## src/rtl/keypad_scan.sv

```systemverilog
// keypad_scan - 4x4 matrix keypad scanner and encoder.
//
// Drives the keypad columns one at a time (active-low) and samples the rows
// once per column dwell. A key is accepted after DEBOUNCE_SCANS consecutive
// identical samples. Each accepted press produces one key_valid pulse
// carrying its code on key_value. A press is released after DEBOUNCE_SCANS
// consecutive all-high samples.
//
// Optional feature: define KEYPAD_REPEAT_EN to enable auto-repeat. A held
// key then re-pulses key_valid after REPEAT_DELAY samples, and again every
// REPEAT_RATE samples until release begins. With the macro undefined, each
// press yields exactly one pulse and the REPEAT_* parameters have no effect.
//
// Ports:
//   clk        in   1  system clock
//   rst        in   1  asynchronous reset, active-high
//   row_in     in   4  keypad rows, active-low, asynchronous to clk
//   col_out    out  4  keypad columns, one-hot active-low
//   key_value  out  4  code of the last accepted key
//   key_valid  out  1  one-cycle pulse, key_value valid in the same cycle
//   key_held   out  1  high from acceptance until release debounce completes

module keypad_scan #(
  parameter int SCAN_CYC       = 50000,
  parameter int DEBOUNCE_SCANS = 20,
  parameter int REPEAT_DELAY   = 500,
  parameter int REPEAT_RATE    = 100
) (
  input  logic       clk,
  input  logic       rst,
  input  logic [3:0] row_in,
  output logic [3:0] col_out,
  output logic [3:0] key_value,
  output logic       key_valid,
  output logic       key_held
);

  localparam int DW = $clog2(SCAN_CYC);
  localparam int CW = $clog2(DEBOUNCE_SCANS + 1);

  // Illegal values would break the dwell/debounce arithmetic,
  // so they are rejected at elaboration time.
  if (SCAN_CYC < 4 || DEBOUNCE_SCANS < 1 || REPEAT_DELAY < 1 || REPEAT_RATE < 1) begin : gParamCheck
    $error("keypad_scan: illegal parameter value");
  end

  typedef enum logic [1:0] {
    ST_SCAN,
    ST_DEBOUNCE,
    ST_PRESSED,
    ST_RELEASE
  } state_e;

  state_e          state_q, state_d;
  logic [3:0]      rowMeta_q, rowSync_q;
  logic [DW-1:0]   dwell_q;
  logic [3:0]      col_q, col_d;
  logic [CW-1:0]   cnt_q, cnt_d;
  logic [3:0]      pat_q, pat_d;
  logic [3:0]      keyValue_q, keyValue_d;
  logic            keyValid_q, keyValid_d;
  logic            keyHeld_q, keyHeld_d;

  logic            sample;
  logic [3:0]      colNext;
  logic [CW-1:0]   cntInc;
  logic            cntDone;
  logic [3:0]      keyCode;

`ifdef KEYPAD_REPEAT_EN
  localparam int RMAX = (REPEAT_DELAY > REPEAT_RATE) ? REPEAT_DELAY : REPEAT_RATE;
  localparam int RW   = $clog2(RMAX + 1);

  logic [RW-1:0]   repCnt_q, repCnt_d;
  logic            repStarted_q, repStarted_d;
  logic [RW-1:0]   repInc;
  logic            repFire;
`endif

  // True when exactly one row is pulled low; anything else (idle or ghosting) is no key.
  function automatic logic validRow(input logic [3:0] rows);
    case (rows)
      4'b1110, 4'b1101, 4'b1011, 4'b0111: return 1'b1;
      default:                            return 1'b0;
    endcase
  endfunction

  // Position of the single low bit in a one-hot active-low vector.
  function automatic logic [1:0] lowIndex(input logic [3:0] v);
    case (v)
      4'b1110: return 2'd0;
      4'b1101: return 2'd1;
      4'b1011: return 2'd2;
      default: return 2'd3;
    endcase
  endfunction

  function automatic logic [3:0] keyMap(input logic [1:0] r, input logic [1:0] c);
    case ({r, c})
      4'h0: return 4'h1;
      4'h1: return 4'h2;
      4'h2: return 4'h3;
      4'h3: return 4'hA;
      4'h4: return 4'h4;
      4'h5: return 4'h5;
      4'h6: return 4'h6;
      4'h7: return 4'hB;
      4'h8: return 4'h7;
      4'h9: return 4'h8;
      4'hA: return 4'h9;
      4'hB: return 4'hC;
      4'hC: return 4'hF;
      4'hD: return 4'h0;
      4'hE: return 4'hE;
      4'hF: return 4'hD;
    endcase
  endfunction

  // Two-flop synchroniser; idle rows read high, so that is the reset value.
  always_ff @(posedge clk or posedge rst) begin
    if (rst) begin
      rowMeta_q <= 4'hF;
      rowSync_q <= 4'hF;
    end else begin
      rowMeta_q <= row_in;
      rowSync_q <= rowMeta_q;
    end
  end

  // Free-running dwell counter; the terminal count marks the sample cycle.
  always_ff @(posedge clk or posedge rst) begin
    if (rst) begin
      dwell_q <= '0;
    end else if (sample) begin
      dwell_q <= '0;
    end else begin
      dwell_q <= dwell_q + 1'b1;
    end
  end

  assign sample  = (dwell_q == DW'(SCAN_CYC - 1));
  assign colNext = {col_q[2:0], col_q[3]};
  assign cntInc  = (cnt_q == CW'(DEBOUNCE_SCANS)) ? cnt_q : cnt_q + 1'b1;
  assign cntDone = (cntInc == CW'(DEBOUNCE_SCANS));
  // The frozen column plus the current row pattern identify the key.
  assign keyCode = keyMap(lowIndex(rowSync_q), lowIndex(col_q));

`ifdef KEYPAD_REPEAT_EN
  assign repInc  = (repCnt_q == RW'(RMAX)) ? repCnt_q : repCnt_q + 1'b1;
  assign repFire = repStarted_q ? (repInc == RW'(REPEAT_RATE)) : (repInc == RW'(REPEAT_DELAY));
`endif

  always_comb begin
    state_d    = state_q;
    col_d      = col_q;
    cnt_d      = cnt_q;
    pat_d      = pat_q;
    keyValue_d = keyValue_q;
    keyValid_d = 1'b0;
    keyHeld_d  = keyHeld_q;
`ifdef KEYPAD_REPEAT_EN
    repCnt_d     = repCnt_q;
    repStarted_d = repStarted_q;
`endif
    if (sample) begin
      case (state_q)
        ST_SCAN: begin
          if (validRow(rowSync_q)) begin
            pat_d = rowSync_q;
            // With a single-sample debounce the detection sample is the acceptance.
            if (DEBOUNCE_SCANS == 1) begin
              cnt_d      = CW'(DEBOUNCE_SCANS);
              keyValue_d = keyCode;
              keyValid_d = 1'b1;
              keyHeld_d  = 1'b1;
              state_d    = ST_PRESSED;
            end else begin
              cnt_d   = CW'(1);
              state_d = ST_DEBOUNCE;
            end
          end else begin
            col_d = colNext;
          end
        end
        ST_DEBOUNCE: begin
          if (rowSync_q == pat_q) begin
            cnt_d = cntInc;
            if (cntDone) begin
              keyValue_d = keyCode;
              keyValid_d = 1'b1;
              keyHeld_d  = 1'b1;
              state_d    = ST_PRESSED;
            end
          end else begin
            cnt_d   = '0;
            col_d   = colNext;
            state_d = ST_SCAN;
          end
        end
        ST_PRESSED: begin
          if (rowSync_q == 4'hF) begin
`ifdef KEYPAD_REPEAT_EN
            repCnt_d     = '0;
            repStarted_d = 1'b0;
`endif
            if (DEBOUNCE_SCANS == 1) begin
              cnt_d     = '0;
              keyHeld_d = 1'b0;
              col_d     = colNext;
              state_d   = ST_SCAN;
            end else begin
              cnt_d   = CW'(1);
              state_d = ST_RELEASE;
            end
          end
`ifdef KEYPAD_REPEAT_EN
          else if (rowSync_q == pat_q) begin
            if (repFire) begin
              keyValid_d   = 1'b1;
              repCnt_d     = '0;
              repStarted_d = 1'b1;
            end else begin
              repCnt_d = repInc;
            end
          end
`else
          // Without auto-repeat, anything short of a full release is ignored while held.
`endif
        end
        ST_RELEASE: begin
          if (rowSync_q == 4'hF) begin
            cnt_d = cntInc;
            if (cntDone) begin
              cnt_d     = '0;
              keyHeld_d = 1'b0;
              col_d     = colNext;
              state_d   = ST_SCAN;
            end
          end else begin
            // A bounce during release keeps the key held without a new pulse.
            cnt_d   = '0;
            state_d = ST_PRESSED;
          end
        end
        default: begin
          state_d = ST_SCAN;
        end
      endcase
    end
  end

  always_ff @(posedge clk or posedge rst) begin
    if (rst) begin
      state_q    <= ST_SCAN;
      col_q      <= 4'b1110;
      cnt_q      <= '0;
      pat_q      <= 4'hF;
      keyValue_q <= 4'h0;
      keyValid_q <= 1'b0;
      keyHeld_q  <= 1'b0;
    end else begin
      state_q    <= state_d;
      col_q      <= col_d;
      cnt_q      <= cnt_d;
      pat_q      <= pat_d;
      keyValue_q <= keyValue_d;
      keyValid_q <= keyValid_d;
      keyHeld_q  <= keyHeld_d;
    end
  end

`ifdef KEYPAD_REPEAT_EN
  always_ff @(posedge clk or posedge rst) begin
    if (rst) begin
      repCnt_q     <= '0;
      repStarted_q <= 1'b0;
    end else begin
      repCnt_q     <= repCnt_d;
      repStarted_q <= repStarted_d;
    end
  end
`endif

  assign col_out   = col_q;
  assign key_value = keyValue_q;
  assign key_valid = keyValid_q;
  assign key_held  = keyHeld_q;

endmodule

```

## config.mk

```make
export PLATFORM = asap7
export DESIGN_NAME = keypad_scan
export DESIGN_NICKNAME = d
export VERILOG_FILES = /design/src/rtl/keypad_scan.sv
export SDC_FILE = /design/constraint.sdc
export NUM_CORES = 1
export LEC_CHECK = 0
export BUFFER_PORTS_ARGS = -buffer_cell BUFx2_ASAP7_75t_R
export CAP_MARGIN = 5
export CELL_PAD_IN_SITES_DETAIL_PLACEMENT = 0
export CELL_PAD_IN_SITES_GLOBAL_PLACEMENT = 1
export CORE_ASPECT_RATIO = 1.4
export CORE_MARGIN = 2
export CORE_UTILIZATION = 50
export CORNER = BC
export CTS_BUF_LIST = BUFx16f_ASAP7_75t_R
export DETAILED_ROUTE_END_ITERATION = 8
export PLACE_DENSITY = 0.79
export SLEW_MARGIN = 40
export SYNTH_ARGS = -nofsm -noshare
export SYNTH_HDL_FRONTEND = slang
export SYNTH_SLANG_ARGS = --single-unit
```

## constraint.sdc

```tcl
# times in ps, capacitances in fF
create_clock -name clk -period 269 [get_ports clk]
set_input_delay 26.9 -clock clk [delete_from_list [all_inputs] [get_ports clk]]
set_output_delay 26.9 -clock clk [all_outputs]
set_load 2 [all_outputs]
```

## asap7_excerpts/config.mk

```make
# From asap7/config.mk (excerpt)
# A value set with ?= is a default, which the design's own settings replace.
export DONT_USE_CELLS          = *x1p*_ASAP7* *xp*_ASAP7*
export DONT_USE_CELLS          += SDF* ICG*
export MIN_ROUTING_LAYER       ?= M2
export MIN_CLK_ROUTING_LAYER   ?= M4
export MAX_ROUTING_LAYER       ?= M7
```

## asap7_excerpts/tech.lef

```lef
# From asap7/lef/asap7_tech_1x_201209.lef (excerpt)
LAYER M1
  TYPE ROUTING ;
  DIRECTION VERTICAL ;
  PITCH 0.036 ;
  WIDTH 0.018 ;
END M1
LAYER M2
  TYPE ROUTING ;
  DIRECTION HORIZONTAL ;
  WIDTH 0.018 ;
  PITCH 0.045 0.036 ;
END M2
LAYER M3
  TYPE ROUTING ;
  DIRECTION VERTICAL ;
  PITCH 0.036 ;
  WIDTH 0.018 ;
END M3
LAYER M4
  TYPE ROUTING ;
  DIRECTION HORIZONTAL ;
  PITCH 0.048 ;
  WIDTH 0.024 ;
END M4
LAYER M5
  TYPE ROUTING ;
  DIRECTION VERTICAL ;
  PITCH 0.048 ;
  WIDTH 0.024 ;
END M5
LAYER M6
  TYPE ROUTING ;
  DIRECTION HORIZONTAL ;
  PITCH 0.064 ;
  WIDTH 0.032 ;
END M6
LAYER M7
  TYPE ROUTING ;
  DIRECTION VERTICAL ;
  PITCH 0.064 ;
  WIDTH 0.032 ;
  TYPE ROUTING ;
  DIRECTION VERTICAL ;
END M7
# From asap7/lef/asap7sc7p5t_28_R_1x_220121a.lef (excerpt)
SITE asap7sc7p5t
  CLASS CORE ;
  SIZE 0.054 BY 0.270 ;
END asap7sc7p5t
```

## asap7_excerpts/setRC.tcl

```tcl
# From asap7/setRC.tcl (excerpt)
# Resistance in kohm and capacitance in fF, per um of wire. Final timing uses extracted values instead.
set_layer_rc -layer M2 -resistance 4.62311E-02 -capacitance 1.84542E-01
set_layer_rc -layer M3 -resistance 3.63251E-02 -capacitance 1.53955E-01
set_layer_rc -layer M4 -resistance 2.03083E-02 -capacitance 1.89434E-01
set_layer_rc -layer M5 -resistance 1.93005E-02 -capacitance 1.71593E-01
set_layer_rc -layer M6 -resistance 1.18619E-02 -capacitance 1.76146E-01
set_layer_rc -layer M7 -resistance 1.25311E-02 -capacitance 1.47030E-01
set_wire_rc -signal -resistance 3.23151E-02 -capacitance 1.73323E-01
set_wire_rc -clock -resistance 5.13971E-02 -capacitance 1.44549E-01
```

## asap7_excerpts/cells.lib

```liberty
/* Parts of the Liberty data used for synthesis and timing (excerpt, values as in the source).
   Cells: for some kinds of gate, the type with the most instances after synthesis of run 1. Some
   cells of the worst setup path after synthesis of run 1 are included. Delay tables are given for
   some arcs of that path. Of an arc's conditions, only those that set its delay on the path are
   kept. All files have the units and conditions of the first. Everything else is left out. */
/* asap7/lib/NLDM/asap7sc7p5t_AO_RVT_FF_nldm_211120.lib.gz */
library (asap7sc7p5t_AO_RVT_FF_nldm_211120) {
  delay_model : table_lookup;
  capacitive_load_unit (1,ff);
  leakage_power_unit : "1pW";
  time_unit : "1ps";
  voltage_unit : "1V";
  nom_temperature : 0;
  nom_voltage : 0.77;
  operating_conditions (PVT_0P77V_0C) {
    process : 1;
    temperature : 0;
    voltage : 0.77;
  }
  lu_table_template (delay_template_7x7_x1) {
    variable_1 : input_net_transition;
    variable_2 : total_output_net_capacitance;
  }
  cell (AO21x2_ASAP7_75t_R) {
    area : 0.10206;
    pin (Y) {
      direction : output;
      function : "(A1 * A2) + (B)";
      timing () {
        related_pin : "B";
        timing_sense : positive_unate;
        timing_type : combinational;
        when : "(!A1 * A2)";
        cell_fall (delay_template_7x7_x1) {
          index_1 ("5, 10, 20, 40, 80, 160, 320");
          index_2 ("1.44, 2.88, 5.76, 11.52, 23.04, 46.08, 92.16");
          values ( \
            "18.1785, 20.662, 24.7912, 32.0245, 45.6313, 72.3767, 125.708", \
            "19.3055, 21.7976, 25.9234, 33.1678, 46.769, 73.5159, 126.852", \
            "21.5549, 24.0298, 28.1465, 35.3374, 48.9402, 75.6825, 129.015", \
            "25.3365, 27.9075, 32.0717, 39.3803, 53.0092, 79.7705, 133.095", \
            "30.9682, 33.6506, 37.9979, 45.4387, 59.1884, 86.004, 139.345", \
            "39.6962, 42.5885, 47.068, 54.7201, 68.611, 95.5175, 148.943", \
            "52.7352, 55.9266, 61.0743, 69.0658, 83.0827, 109.917, 163.409" \
          );
        }
      }
    }
    pin (A1) {
      direction : input;
      capacitance : 0.619635;
    }
    pin (A2) {
      direction : input;
      capacitance : 0.635558;
    }
    pin (B) {
      direction : input;
      capacitance : 0.635811;
    }
  }
}
/* asap7/lib/NLDM/asap7sc7p5t_INVBUF_RVT_FF_nldm_220122.lib.gz */
library (asap7sc7p5t_INVBUF_RVT_FF_nldm_211120) {
  cell (INVx1_ASAP7_75t_R) {
    area : 0.04374;
    leakage_power () {
      value : 32.6162;
    }
    pin (Y) {
      direction : output;
      function : "!A";
    }
    pin (A) {
      direction : input;
      capacitance : 0.683716;
    }
  }
}
/* asap7/lib/NLDM/asap7sc7p5t_OA_RVT_FF_nldm_211120.lib.gz */
library (asap7sc7p5t_OA_RVT_FF_nldm_211120) {
  lu_table_template (delay_template_7x7_x1) {
    variable_1 : input_net_transition;
    variable_2 : total_output_net_capacitance;
  }
  cell (OA211x2_ASAP7_75t_R) {
    area : 0.11664;
    pin (Y) {
      direction : output;
      function : "(A1 * B * C) + (A2 * B * C)";
      timing () {
        related_pin : "A2";
        timing_sense : positive_unate;
        timing_type : combinational;
        cell_fall (delay_template_7x7_x1) {
          index_1 ("5, 10, 20, 40, 80, 160, 320");
          index_2 ("1.44, 2.88, 5.76, 11.52, 23.04, 46.08, 92.16");
          values ( \
            "22.2619, 25.0591, 29.6048, 37.3094, 51.3001, 78.3218, 131.979", \
            "23.5575, 26.3436, 30.8953, 38.6125, 52.609, 79.6357, 133.335", \
            "26.6167, 29.4031, 33.9049, 41.622, 55.6125, 82.6471, 136.315", \
            "32.2548, 35.0184, 39.5436, 47.3294, 61.2242, 88.2751, 141.917", \
            "40.6716, 43.6046, 48.3554, 56.2732, 70.4795, 97.5142, 151.143", \
            "52.8442, 56.0481, 61.1071, 69.2472, 83.2346, 110.642, 164.012", \
            "70.808, 74.3536, 79.8881, 88.4913, 102.952, 129.892, 183.625" \
          );
        }
      }
    }
    pin (A1) {
      direction : input;
      capacitance : 0.541166;
    }
    pin (A2) {
      direction : input;
      capacitance : 0.570419;
    }
    pin (B) {
      direction : input;
      capacitance : 0.437017;
    }
    pin (C) {
      direction : input;
      capacitance : 0.447261;
    }
  }
}
/* asap7/lib/NLDM/asap7sc7p5t_SIMPLE_RVT_FF_nldm_211120.lib.gz */
library (asap7sc7p5t_SIMPLE_RVT_FF_nldm_250407) {
  lu_table_template (delay_template_7x7) {
    variable_1 : input_net_transition;
    variable_2 : total_output_net_capacitance;
  }
  cell (AND3x1_ASAP7_75t_R) {
    area : 0.08748;
    cell_leakage_power : 64.4823;
    leakage_power () {
      value : 64.4823;
    }
    pin (Y) {
      direction : output;
      function : "(A * B * C)";
    }
    pin (A) {
      direction : input;
      capacitance : 0.653322;
    }
    pin (B) {
      direction : input;
      capacitance : 0.612447;
    }
    pin (C) {
      direction : input;
      capacitance : 0.645417;
    }
  }
  cell (OR3x2_ASAP7_75t_R) {
    area : 0.10206;
    pin (Y) {
      direction : output;
      function : "(A) + (B) + (C)";
      timing () {
        related_pin : "C";
        timing_sense : positive_unate;
        timing_type : combinational;
        cell_fall (delay_template_7x7) {
          index_1 ("5, 10, 20, 40, 80, 160, 320");
          index_2 ("1.44, 2.88, 5.76, 11.52, 23.04, 46.08, 92.16");
          values ( \
            "24.4282, 27.352, 32.0677, 39.999, 54.1627, 81.231, 134.858", \
            "25.3237, 28.2422, 32.9567, 40.8896, 55.0685, 82.1443, 135.765", \
            "27.023, 29.9376, 34.6591, 42.5824, 56.7753, 83.8553, 137.487", \
            "29.9781, 32.9546, 37.7433, 45.7129, 59.8987, 86.976, 140.602", \
            "34.5943, 37.6557, 42.5685, 50.7063, 65.0995, 92.2696, 145.905", \
            "42.199, 45.4343, 50.6399, 58.895, 73.4605, 100.756, 154.493", \
            "55.0278, 58.5305, 64.044, 72.8799, 87.8003, 115.302, 169.005" \
          );
        }
      }
    }
    pin (A) {
      direction : input;
      capacitance : 0.654571;
    }
    pin (B) {
      direction : input;
      capacitance : 0.613134;
    }
    pin (C) {
      direction : input;
      capacitance : 0.643408;
    }
  }
}
/* asap7/lib/NLDM/asap7sc7p5t_SEQ_RVT_FF_nldm_220123.lib */
library (asap7sc7p5t_SEQ_RVT_FF_nldm_220123) {
  cell (DFFASRHQNx1_ASAP7_75t_R) {
    area : 0.37908;
    leakage_power () {
      value : 190.671;
    }
    pin (QN) {
      direction : output;
      function : "IQN";
    }
    pin (CLK) {
      direction : input;
      capacitance : 0.503152;
    }
    pin (D) {
      direction : input;
      capacitance : 0.623429;
    }
    pin (RESETN) {
      direction : input;
      capacitance : 0.802909;
    }
    pin (SETN) {
      direction : input;
      capacitance : 1.16446;
    }
    ff (IQN,IQNN) {
      clear : "!SETN";
      clocked_on : "CLK";
      next_state : "!D";
      preset : "!RESETN";
    }
  }
}
```

Use of the excerpt's cells after synthesis of run 1
{ "synth_cells_by_type": {"columns": ["lib_cell", "count", "total_area_um2"], "rows": [
  ["DFFASRHQNx1", 45, 17.059],
  ["INVx1", 34, 1.487],
  ["AND3x1", 13, 1.137],
  ["OA211x2", 6, 0.700],
  ["AO21x2", 1, 0.102],
  ["OR3x2", 1, 0.102],
  ["other types (25)", 144, 15.469],
  ["all cells", 244, 36.056]
]} }

Slew, load and delay along the worst setup path after synthesis of run 1
No wires, ideal clock.
{ "synth_path_start": {"kind": "reg-to-reg", "launch_clk_at_ps": 0.0} }
{ "synth_arcs": {"columns": ["lib_cell", "arc", "edges", "input_transition_ps", "fanout", "output_load_fF", "cell_delay_ps", "out_arrival_ps"], "rows": [
  ["DFFASRHQNx1", "CLK -> QN", "rise -> fall", 0.0, 6, 4.59, 50.9, 50.9],
  ["OR5x1", "D -> Y", "fall -> fall", 34.9, 4, 3.24, 45.1, 96.0],
  ["OR3x2", "C -> Y", "fall -> fall", 24.5, 5, 3.96, 32.4, 128.4],
  ["OR5x1", "E -> Y", "fall -> fall", 16.7, 4, 3.27, 42.8, 171.2],
  ["OR4x2", "D -> Y", "fall -> fall", 24.7, 3, 2.59, 37.1, 208.3],
  ["OA211x2", "A2 -> Y", "fall -> fall", 15.3, 1, 0.64, 23.6, 232.0],
  ["AO21x2", "B -> Y", "fall -> fall", 9.2, 1, 0.62, 17.7, 249.7]
]} }
{ "synth_capture": {"arrival_ps": 249.7, "required_time_ps": 263.8, "slack_ps": 14.1} }

==> qor.csv, run 1 <==
metric;value;unit
pre-CTS setup slack;23.5;ps
RSZ-0062 raised after global routing;no;
Via-to-Cell Ratio;6.22;
critical path fanouts, max;5;
Reg power frac;0.341;
GRT Overall Usage;0.0459;
WP data arrival;273;ps
Fin Setup TNS;0;ps
worst endpoint required time;296;ps
Routed WL;567;um
total grt overflow;0;
Routability Congestion;0.555;
DIE WIDTH;11.2;um
Net Sw Frac;0.270;
Seq/Total Area, Yosys;0.473;
Worst-Skew Late Latency;32;ps
R2R Setup Slk;23;ps
cell row count;36;
clk buf depth;2;
NumNets Final;315;
Final Skew;2.24;ps
Max Freq;4.06;GHz
DRC Markers;0;
CTS Buf Count;5;
most frequent cells in the layout;45 x DFFASRHQNx1, 45 x TIEHIx1, 34 x INVx1, 19 x BUFx2;
H-Tree Depth;2;
slew at the pin with the worst max-slew slack;98.2;ps
Setup crit end kind;flip-flop;
Slew HR;0.693;
post-CTS sizing;0;
Max Cap Viol;0;
Post-Syn Area;36.1;sq um
syn_area_per_cell;0.148;sq um
drt first pass iters;2;
critical path type;reg2reg;
first-pass GRT wire length;953;um
Period minus WS final;246;ps
starting density of the core;0.524;
layout cell share with drive strength beyond 1;0.284;
clock group share of total power;0.598;
Setup Viol. Count Final;0;
Leak Pwr;22.0;nW
chip height;14.0;um
Int Pwr;340;uW
Routed Antenna Nets;0;
outcome;finished clean;
Min-Delay Path Class;in2reg;
# port buffers;15;
final setup margin;23.0;ps
crit share post-route;0.915;
CTS tree;built;
Boundary Pins;16;
core area;68.8;sq um
endpoints failing hold;0;
drt initial violations;50;
WL/cell;1.48;um
Psw;126;uW
non-filler instance count after layout;382;
Max Slew Vio Count;0;
prevailing post-synth register cell;DFFASRHQNx1;
post-synth cell types;31;
DP HPWL;432;um
Via Count;2375;
P&R area growth vs syn;19.5;%
largest net degree at the start of global routing;33;
n_diodes;0;
synth warn;1;
Clock Pin Slew Worst Setup and Hold Paths;9;ps
combinational share of power;0.060;
VDD IR max;3780;uV
async set or reset register ratio after synthesis;1.00;
Layout Utilization;0.626;
dpl cells;370;
clock root buffer;BUFx16f;
startpoint class of the critical path;flip-flop;
vias in the first global route;2196;
Seq cells post-synth;45;
Post-Syn Instances;244;
Worst Hold Margin;5.87;ps
fillers;400;
PD cells;10800;nW/um^2
CTS sink count;45;
die area;157;sq um
[kinds of logic after synthesis]
kind of cell,count (synthesis),share of synthesized area
other cells,1,0.00121
compound gates,55,0.172
flops,45,0.473
xor+xnor,15,0.0667
simple gates,83,0.223
buf+inv,45,0.0635
[state kept, by name (all words and copies together), names as in the netlist]
register and count:
dwell_q 16, cnt_q 5, col_out 4, key_value 4, pat_q 4, rowMeta_q 4, rowSync_q 4, state_q 2
key_held 1, key_valid 1
[worst paths after layout]
kind,end,startpoint,cells past startpoint
max in group asynchronous,pat_q[1],rst,3
setup reg to reg,dwell_q[15],dwell_q[2],6
setup / recovery,dwell_q[15],dwell_q[2],6
hold / removal,rowMeta_q[1],row_in[1],2
min in group asynchronous,col_out[0],rst,2
hold reg to reg,rowSync_q[2],rowMeta_q[2],1
[worst max-delay path, cell delays in order (launching register included)]
cell and delay, ps:
DFFASRHQNx1 50, OR5x1 35, OR3x2 32, OR5x1 45, OR4x2 38, OA211x2 24
AO21x2 18
[routing by layer]
layer  GRT usage  wire [um]
M3         0.105        311
M2        0.0868        203
M6             0          0
M7             0          0
M5        0.0146         13
M4        0.0146         39
[layout make-up]
| class | instances | area, sq um | area share |
|---|---|---|---|
| Tap cell | 72 | 2.10 | 0.0487 |
| Tie cell | 45 | 1.97 | 0.0457 |
| Sequential cell | 45 | 17.1 | 0.396 |
| Multi-Input combinational cell | 153 | 16.7 | 0.387 |
| Inverter | 34 | 1.49 | 0.0345 |
| Clock buffer | 5 | 1.60 | 0.0372 |
| Clock inverter | 3 | 0.219 | 0.00508 |
| Timing Repair Buffer | 25 | 1.97 | 0.0457 |
[power groups by stage]
stage | clock network, mW | logic [mW] | registers (mW)
2_1_floorplan | 0 | 0.0257 | 0.159
3_3_place_gp | 0 | 0.0267 | 0.162
3_5_place_dp | 0 | 0.0268 | 0.162
4_1_cts | 0.281 | 0.0280 | 0.159
5_1_grt | 0.288 | 0.0299 | 0.159
6_report | 0.279 | 0.0281 | 0.159
[synthesized netlist by cell type, types with 2 or more instances]
cell type / count / share of area
XNOR2x2: 11 / 0.049
AO221x1: 4 / 0.016
NOR2x1: 13 / 0.032
OR3x4: 3 / 0.011
BUFx2: 11 / 0.022
AOI21x1: 4 / 0.013
NOR3x1: 3 / 0.013
OAI21x1: 8 / 0.026
OR5x1: 5 / 0.016
NAND2x1: 7 / 0.017
OR3x1: 11 / 0.027
OR4x2: 2 / 0.0065
AND2x2: 11 / 0.027
OR2x2: 3 / 0.0073
AO21x1: 13 / 0.032
INVx1: 34 / 0.041
OA21x2: 12 / 0.034
AND3x1: 13 / 0.032
DFFASRHQNx1: 45 / 0.47
XOR2x2: 4 / 0.018
OR4x1: 10 / 0.028
AO32x1: 3 / 0.0097
OA211x2: 6 / 0.019
[what timing repair did]
item,in CTS,in global routing
endpoints found under the hold margin,4,0
setup buffers,0,0
hold buffers,4,0
[through the flow]
| step | instance area [sq um] | total power, mW |
|---|---|---|
| 2_1_floorplan | 38.0 | 0.185 |
| 3_5_place_dp | 41.0 | 0.189 |
| 6_report | 43.1 | 0.466 |
| 5_1_grt | 43.1 | 0.477 |
| 4_1_cts | 43.1 | 0.468 |
| 3_3_place_gp | 41.0 | 0.189 |
Note: power is estimated with default switching activity, not from simulation.
==> run 2, diff against run 1 <==
--- a/config.mk
+++ b/config.mk
@@ -14,7 +14,9 @@
 export CORE_UTILIZATION = 50
 export CORNER = BC
 export CTS_BUF_LIST = BUFx16f_ASAP7_75t_R
+export CTS_CLUSTER_SIZE = 16
 export DETAILED_ROUTE_END_ITERATION = 8
+export MAX_ROUTING_LAYER = M5
 export PLACE_DENSITY = 0.79
 export SLEW_MARGIN = 40
 export SYNTH_ARGS = -nofsm -noshare
==> run 2 against run 1 <==
  * Fmax decreased by 0.14%
  * Sequential share of layout area barely moved
  * Non-clock buffer count unchanged
  * Routed wire length increased by 5.5%
  * Die area is the same
  * Critical path type unchanged
  * Largest power group unchanged
  * Highest routed layer unchanged
==> qor.csv, run 2 (same netlist as run 1, synthesis figures left out) <==
metric;value;unit;change
Setup Fix Bufs, Post-CTS;0;;unchanged
Routability Congestion;0.606;;was 0.555
VDD IR max;5720;uV;was 3780 uV
slowest stage cell on the critical path;DFFASRHQNx1;;unchanged
M2 WL;216;um;was 203 um
Largest regs;dwell_q x16, cnt_q x5;;unchanged
CTS sink count;45;;unchanged
NumNets Final;315;;unchanged
CTS Buf Count;5;;unchanged
endpoints failing hold;0;;unchanged
Via-to-Cell Ratio;6.22;;unchanged
critical path fanouts, max;5;;unchanged
drt initial violations;74;;was 50
most frequent cells in the layout;45 x DFFASRHQNx1, 45 x TIEHIx1, 34 x INVx1, 19 x BUFx2;;unchanged
DP HPWL;448;um;was 432 um
most used cell, CP;OR5x1;;unchanged
dpl cells;370;;unchanged
non-filler instance count after layout;382;;unchanged
DRC Markers;0;;unchanged
Fin Setup TNS;0;ps;unchanged
final setup margin;22.6;ps;was 23.0 ps
WL/cell;1.57;um;was 1.48 um
Via Count;2375;;unchanged
starting density of the core;0.524;;unchanged
Leak Pwr;22.1;nW;was 22.0 nW
chip height;14.0;um;unchanged
Final Skew;3.22;ps;was 2.24 ps
DIE WIDTH;11.2;um;unchanged
Boundary Pins;16;;unchanged
slew at the pin with the worst max-slew slack;98.7;ps;was 98.2 ps
Slew HR;0.692;;was 0.693
largest reg by FF count;dwell_q;;unchanged
WL M3;334;um;was 311 um
post-CTS sizing;0;;unchanged
CTS tree;built;;unchanged
PD cells;10900;nW/um^2;was 10,800 nW/um^2
layout cell share with drive strength beyond 1;0.284;;unchanged
outcome;finished clean;;unchanged
cell row count;36;;unchanged
Setup Viol. Count Final;0;;unchanged
crit-path max cell delay;50;ps;about the same
Max Slew Vio Count;0;;unchanged
M4 wire length;28;um;was 39 um
crit share post-route;0.916;;was 0.915
Worst-Skew Late Latency;33;ps;was 32 ps
critical path type;reg2reg;;unchanged
Clock Pin Slew Worst Setup and Hold Paths;11;ps;was 9 ps
P&R area growth vs syn;19.5;%;about the same
clock root buffer;BUFx16f;;unchanged
startpoint class of the critical path;flip-flop;;unchanged
pre-CTS setup slack;23.9;ps;was 23.5 ps
worst endpoint required time;297;ps;was 296 ps
drt first pass iters;2;;unchanged
total grt overflow;0;;unchanged
die area;157;sq um;unchanged
WP data arrival;274;ps;was 273 ps
fin area;43.1;sq um;about the same
largest net degree at the start of global routing;33;;unchanged
first-pass GRT wire length;1.02;mm;was 953 um
# port buffers;15;;unchanged
GRT Overall Usage;0.0635;;was 0.0459
RSZ-0062 raised after global routing;no;;unchanged
core area;68.8;sq um;unchanged
Min-Delay Path Class;in2reg;;unchanged
Period minus WS final;246;ps;about the same
Routed Antenna Nets;0;;unchanged
Routed WL;598;um;was 567 um
DP Area;41.0;sq um;unchanged
max reg flops;16;;unchanged
crit-path cells;OR5x1 > OR3x2 > OR5x1 > OR4x2 > OA211x2 > AO21x2;;unchanged
n_diodes;0;;unchanged
Setup crit end kind;flip-flop;;unchanged
vias in the first global route;2245;;was 2,196
clk buf depth;2;;unchanged
H-Tree Depth;2;;unchanged
Max Freq;4.06;GHz;about the same
Max Cap Viol;0;;unchanged
run 2: repair_timing:
action | 4_1_cts | 5_1_grt
setup endpoints to repair | 0 | 0
hold buffers | 4 | 0
hold endpoints to repair | 4 | 0
run 2: layer usage:
metal,vias up,GRT usage,share of wire
M1,921,-,-
M2,1375,0.0961,0.36
M3,64,0.107,0.56
M4,15,0.0154,0.047
M5,0,0.0174,0.030
M6,0,-,0
M7,-,-,0
run 2: layout make-up:
type / instances / area, sq um
Clock buffer: 5 / 1.60
Clock inverter: 3 / 0.248
Fill cell: 390 / 25.7
Inverter: 34 / 1.49
Multi-Input combinational cell: 153 / 16.7
Sequential cell: 45 / 17.1
Tap cell: 72 / 2.10
Tie cell: 45 / 1.97
Timing Repair Buffer: 25 / 1.97
run 2: per-stage QoR:
step            util  power (mW)  hold slack (ps)
2_1_floorplan      -       0.185             16.9
3_3_place_gp   0.596       0.189             28.0
3_5_place_dp   0.596       0.189             28.1
4_1_cts        0.627       0.474             3.83
5_1_grt        0.627       0.485             3.41
6_report       0.627       0.470             4.02
run 2: power by group:
part / total (mW) / internal (mW) / switching, mW
Sequential: 0.159 / 0.156 / 0.00317
Combinational: 0.0283 / 0.00947 / 0.0188
Clock: 0.283 / 0.176 / 0.107
Total: 0.470 / 0.341 / 0.129
run 2: worst max-delay path: cells and delay by family (launching register included):
family	cells	cell delay, ps
DFF	1	50
and+or+nand+nor	4	148
AOI/OAI and AO/OA	2	42
run 2: final timing paths:
check,start,slack [ps],cells past startpoint,to
worst max-delay path,dwell_q[2],23,6,dwell_q[15]
min in group asynchronous,rst,16,2,col_out[0]
worst min register to register,rowMeta_q[2],31,1,rowSync_q[2]
max in group asynchronous,rst,175,3,pat_q[1]
worst max register to register,dwell_q[2],23,6,dwell_q[15]
worst min-delay path,row_in[2],4,2,rowMeta_q[2]
==> run 3, diff against run 2 <==
--- a/config.mk
+++ b/config.mk
@@ -18,6 +18,7 @@
 export DETAILED_ROUTE_END_ITERATION = 8
 export MAX_ROUTING_LAYER = M5
 export PLACE_DENSITY = 0.79
+export SETUP_SLACK_MARGIN = 30.0
 export SLEW_MARGIN = 40
 export SYNTH_ARGS = -nofsm -noshare
 export SYNTH_HDL_FRONTEND = slang
==> run 3 against run 2 <==
  * Non-clock buffer count rose by 3
  * Die area did not move
  * Clock power fell by 2%
  * Fmax rose by 3.9%
  * Utilization rose by 0.32 points
  * First-iteration DRC count fell by 32%
  * Clock skew fell by 0.094 ps
  * Critical endpoint is now cnt_q[1]
  * Global-route usage barely moved
  * Highest routed layer unchanged
==> qor.csv, run 3 (same netlist as run 1, synthesis figures left out) <==
metric;value;unit;change
Layout Utilization;0.630;;was 0.627
startpoint class of the critical path;flip-flop;;unchanged
worst endpoint required time;285;ps;was 297 ps
crit share post-route;0.881;;was 0.916
WL M3;335;um;was 334 um
largest net degree at the start of global routing;32;;was 33
VDD IR max;4600;uV;was 5720 uV
Min-Delay Path Class;in2reg;;unchanged
Routed Antenna Nets;0;;unchanged
chip height;14.0;um;unchanged
fillers;393;;was 390
Clock Pin Slew Worst Setup and Hold Paths;11;ps;about the same
M4 wire length;36;um;was 28 um
Period minus WS final;237;ps;was 246 ps
RSZ-0062 raised after global routing;no;;unchanged
clk buf depth;2;;unchanged
CTS sink count;45;;unchanged
outcome;finished clean;;unchanged
fin area;43.3;sq um;was 43.1 sq um
Via Count;2326;;was 2,375
slew at the pin with the worst max-slew slack;97.6;ps;was 98.7 ps
core area;68.8;sq um;unchanged
Via-to-Cell Ratio;6.04;;was 6.22
CTS Buf Count;5;;unchanged
Fin Setup TNS;0;ps;unchanged
Max Cap Viol;0;;unchanged
layout cell share with drive strength beyond 1;0.291;;was 0.284
DP HPWL;443;um;was 448 um
DIE WIDTH;11.2;um;unchanged
DRC Markers;0;;unchanged
drt first pass iters;4;;was 2
Largest regs;dwell_q x16, cnt_q x5;;unchanged
Max Slew Vio Count;0;;unchanged
drt initial violations;50;;was 74
GRT Overall Usage;0.0637;;was 0.0635
WL/cell;1.55;um;was 1.57 um
cell row count;36;;unchanged
Boundary Pins;16;;unchanged
PD cells;10700;nW/um^2;was 10,900 nW/um^2
most frequent cells in the layout;45 x DFFASRHQNx1, 45 x TIEHIx1, 34 x INVx1, 19 x BUFx2;;unchanged
H-Tree Depth;2;;unchanged
starting density of the core;0.524;;unchanged
first-pass GRT wire length;1.01;mm;was 1.02 mm
WP data arrival;254;ps;was 274 ps
critical path type;reg2reg;;unchanged
vias in the first global route;2248;;was 2,245
Setup Viol. Count Final;0;;unchanged
Final Skew;3.12;ps;was 3.22 ps
M2 WL;204;um;was 216 um
largest reg by FF count;dwell_q;;unchanged
Routed WL;595;um;was 598 um
P&R area growth vs syn;20.1;%;was 19.5%
Slew HR;0.695;;was 0.692
Max Freq;4.22;GHz;was 4.06 GHz
NumNets Final;318;;was 315
max reg flops;16;;unchanged
total grt overflow;0;;unchanged
Routability Congestion;0.599;;was 0.606
clock root buffer;BUFx16f;;unchanged
R2R Setup Slk;32;ps;was 23 ps
endpoints failing hold;0;;unchanged
critical path fanouts, max;5;;unchanged
hold depth;2;;unchanged
Leak Pwr;22.4;nW;was 22.1 nW
CTS tree;built;;unchanged
DP Area;40.9;sq um;was 41.0 sq um
Worst R2R Path Depth;6;;unchanged
n_diodes;0;;unchanged
Worst-Skew Late Latency;33;ps;about the same
# port buffers;15;;unchanged
Setup crit end kind;flip-flop;;unchanged
die area;157;sq um;unchanged
-- run 3: power by group --
| part | switching [mW] | internal [mW] |
|---|---|---|
| logic | 0.0187 | 0.00947 |
| registers | 0.00324 | 0.156 |
| clock network | 0.103 | 0.174 |
-- run 3: cell type report --
type,count,area [sq um],share of cell area
timing repair buffer,28,2.23,0.0515
tie,45,1.97,0.0454
inverter,34,1.49,0.0343
tap,72,2.10,0.0485
multi-input combinational,153,16.7,0.385
clock inverter,3,0.204,0.00471
sequential,45,17.1,0.394
clock buffer,5,1.60,0.0370
-- run 3: layer usage --
metal / global-route usage / vias up / part of all wire
M1: - / 927 / -
M2: 0.0923 / 1296 / 0.34
M3: 0.111 / 81 / 0.56
M4: 0.0159 / 22 / 0.061
M5: 0.0172 / 0 / 0.030
M6: - / 0 / 0
M7: - / - / 0
-- run 3: final timing paths --
check / endpoint / startpoint
setup / recovery: cnt_q[1] / dwell_q[3]
hold / removal: rowMeta_q[1] / row_in[1]
setup reg to reg: cnt_q[1] / dwell_q[3]
hold reg to reg: rowSync_q[0] / rowMeta_q[0]
max in group asynchronous: pat_q[1] / rst
min in group asynchronous: dwell_q[0] / rst
-- run 3: critical path, cell delays in order, from the launching register on --
cell	delay, ps
DFFASRHQNx1	47
OR4x2	36
OR4x1	32
OR3x1	30
AO221x1	36
OR4x1	32
OAI21x1	7
-- run 3: repair_timing --
item                                    CTS  global route
hold buffers                              4             0
pin swaps                                 1             0
setup buffers                             3             1
endpoints found under the setup margin    7             1
resized for setup                         0             0
hold endpoints to repair                  4             0
-- run 3: stage by stage --
step	total power, mW	worst slack (ps)	std cells	hold WS [ps]
floorplan	0.185	19.5	288	16.9
global placement	0.189	23.1	369	28.0
detailed placement	0.189	20.3	369	28.1
CTS	0.467	34.7	384	4.33
global route	0.477	30.1	385	4.04
finish	0.465	31.9	385	3.89
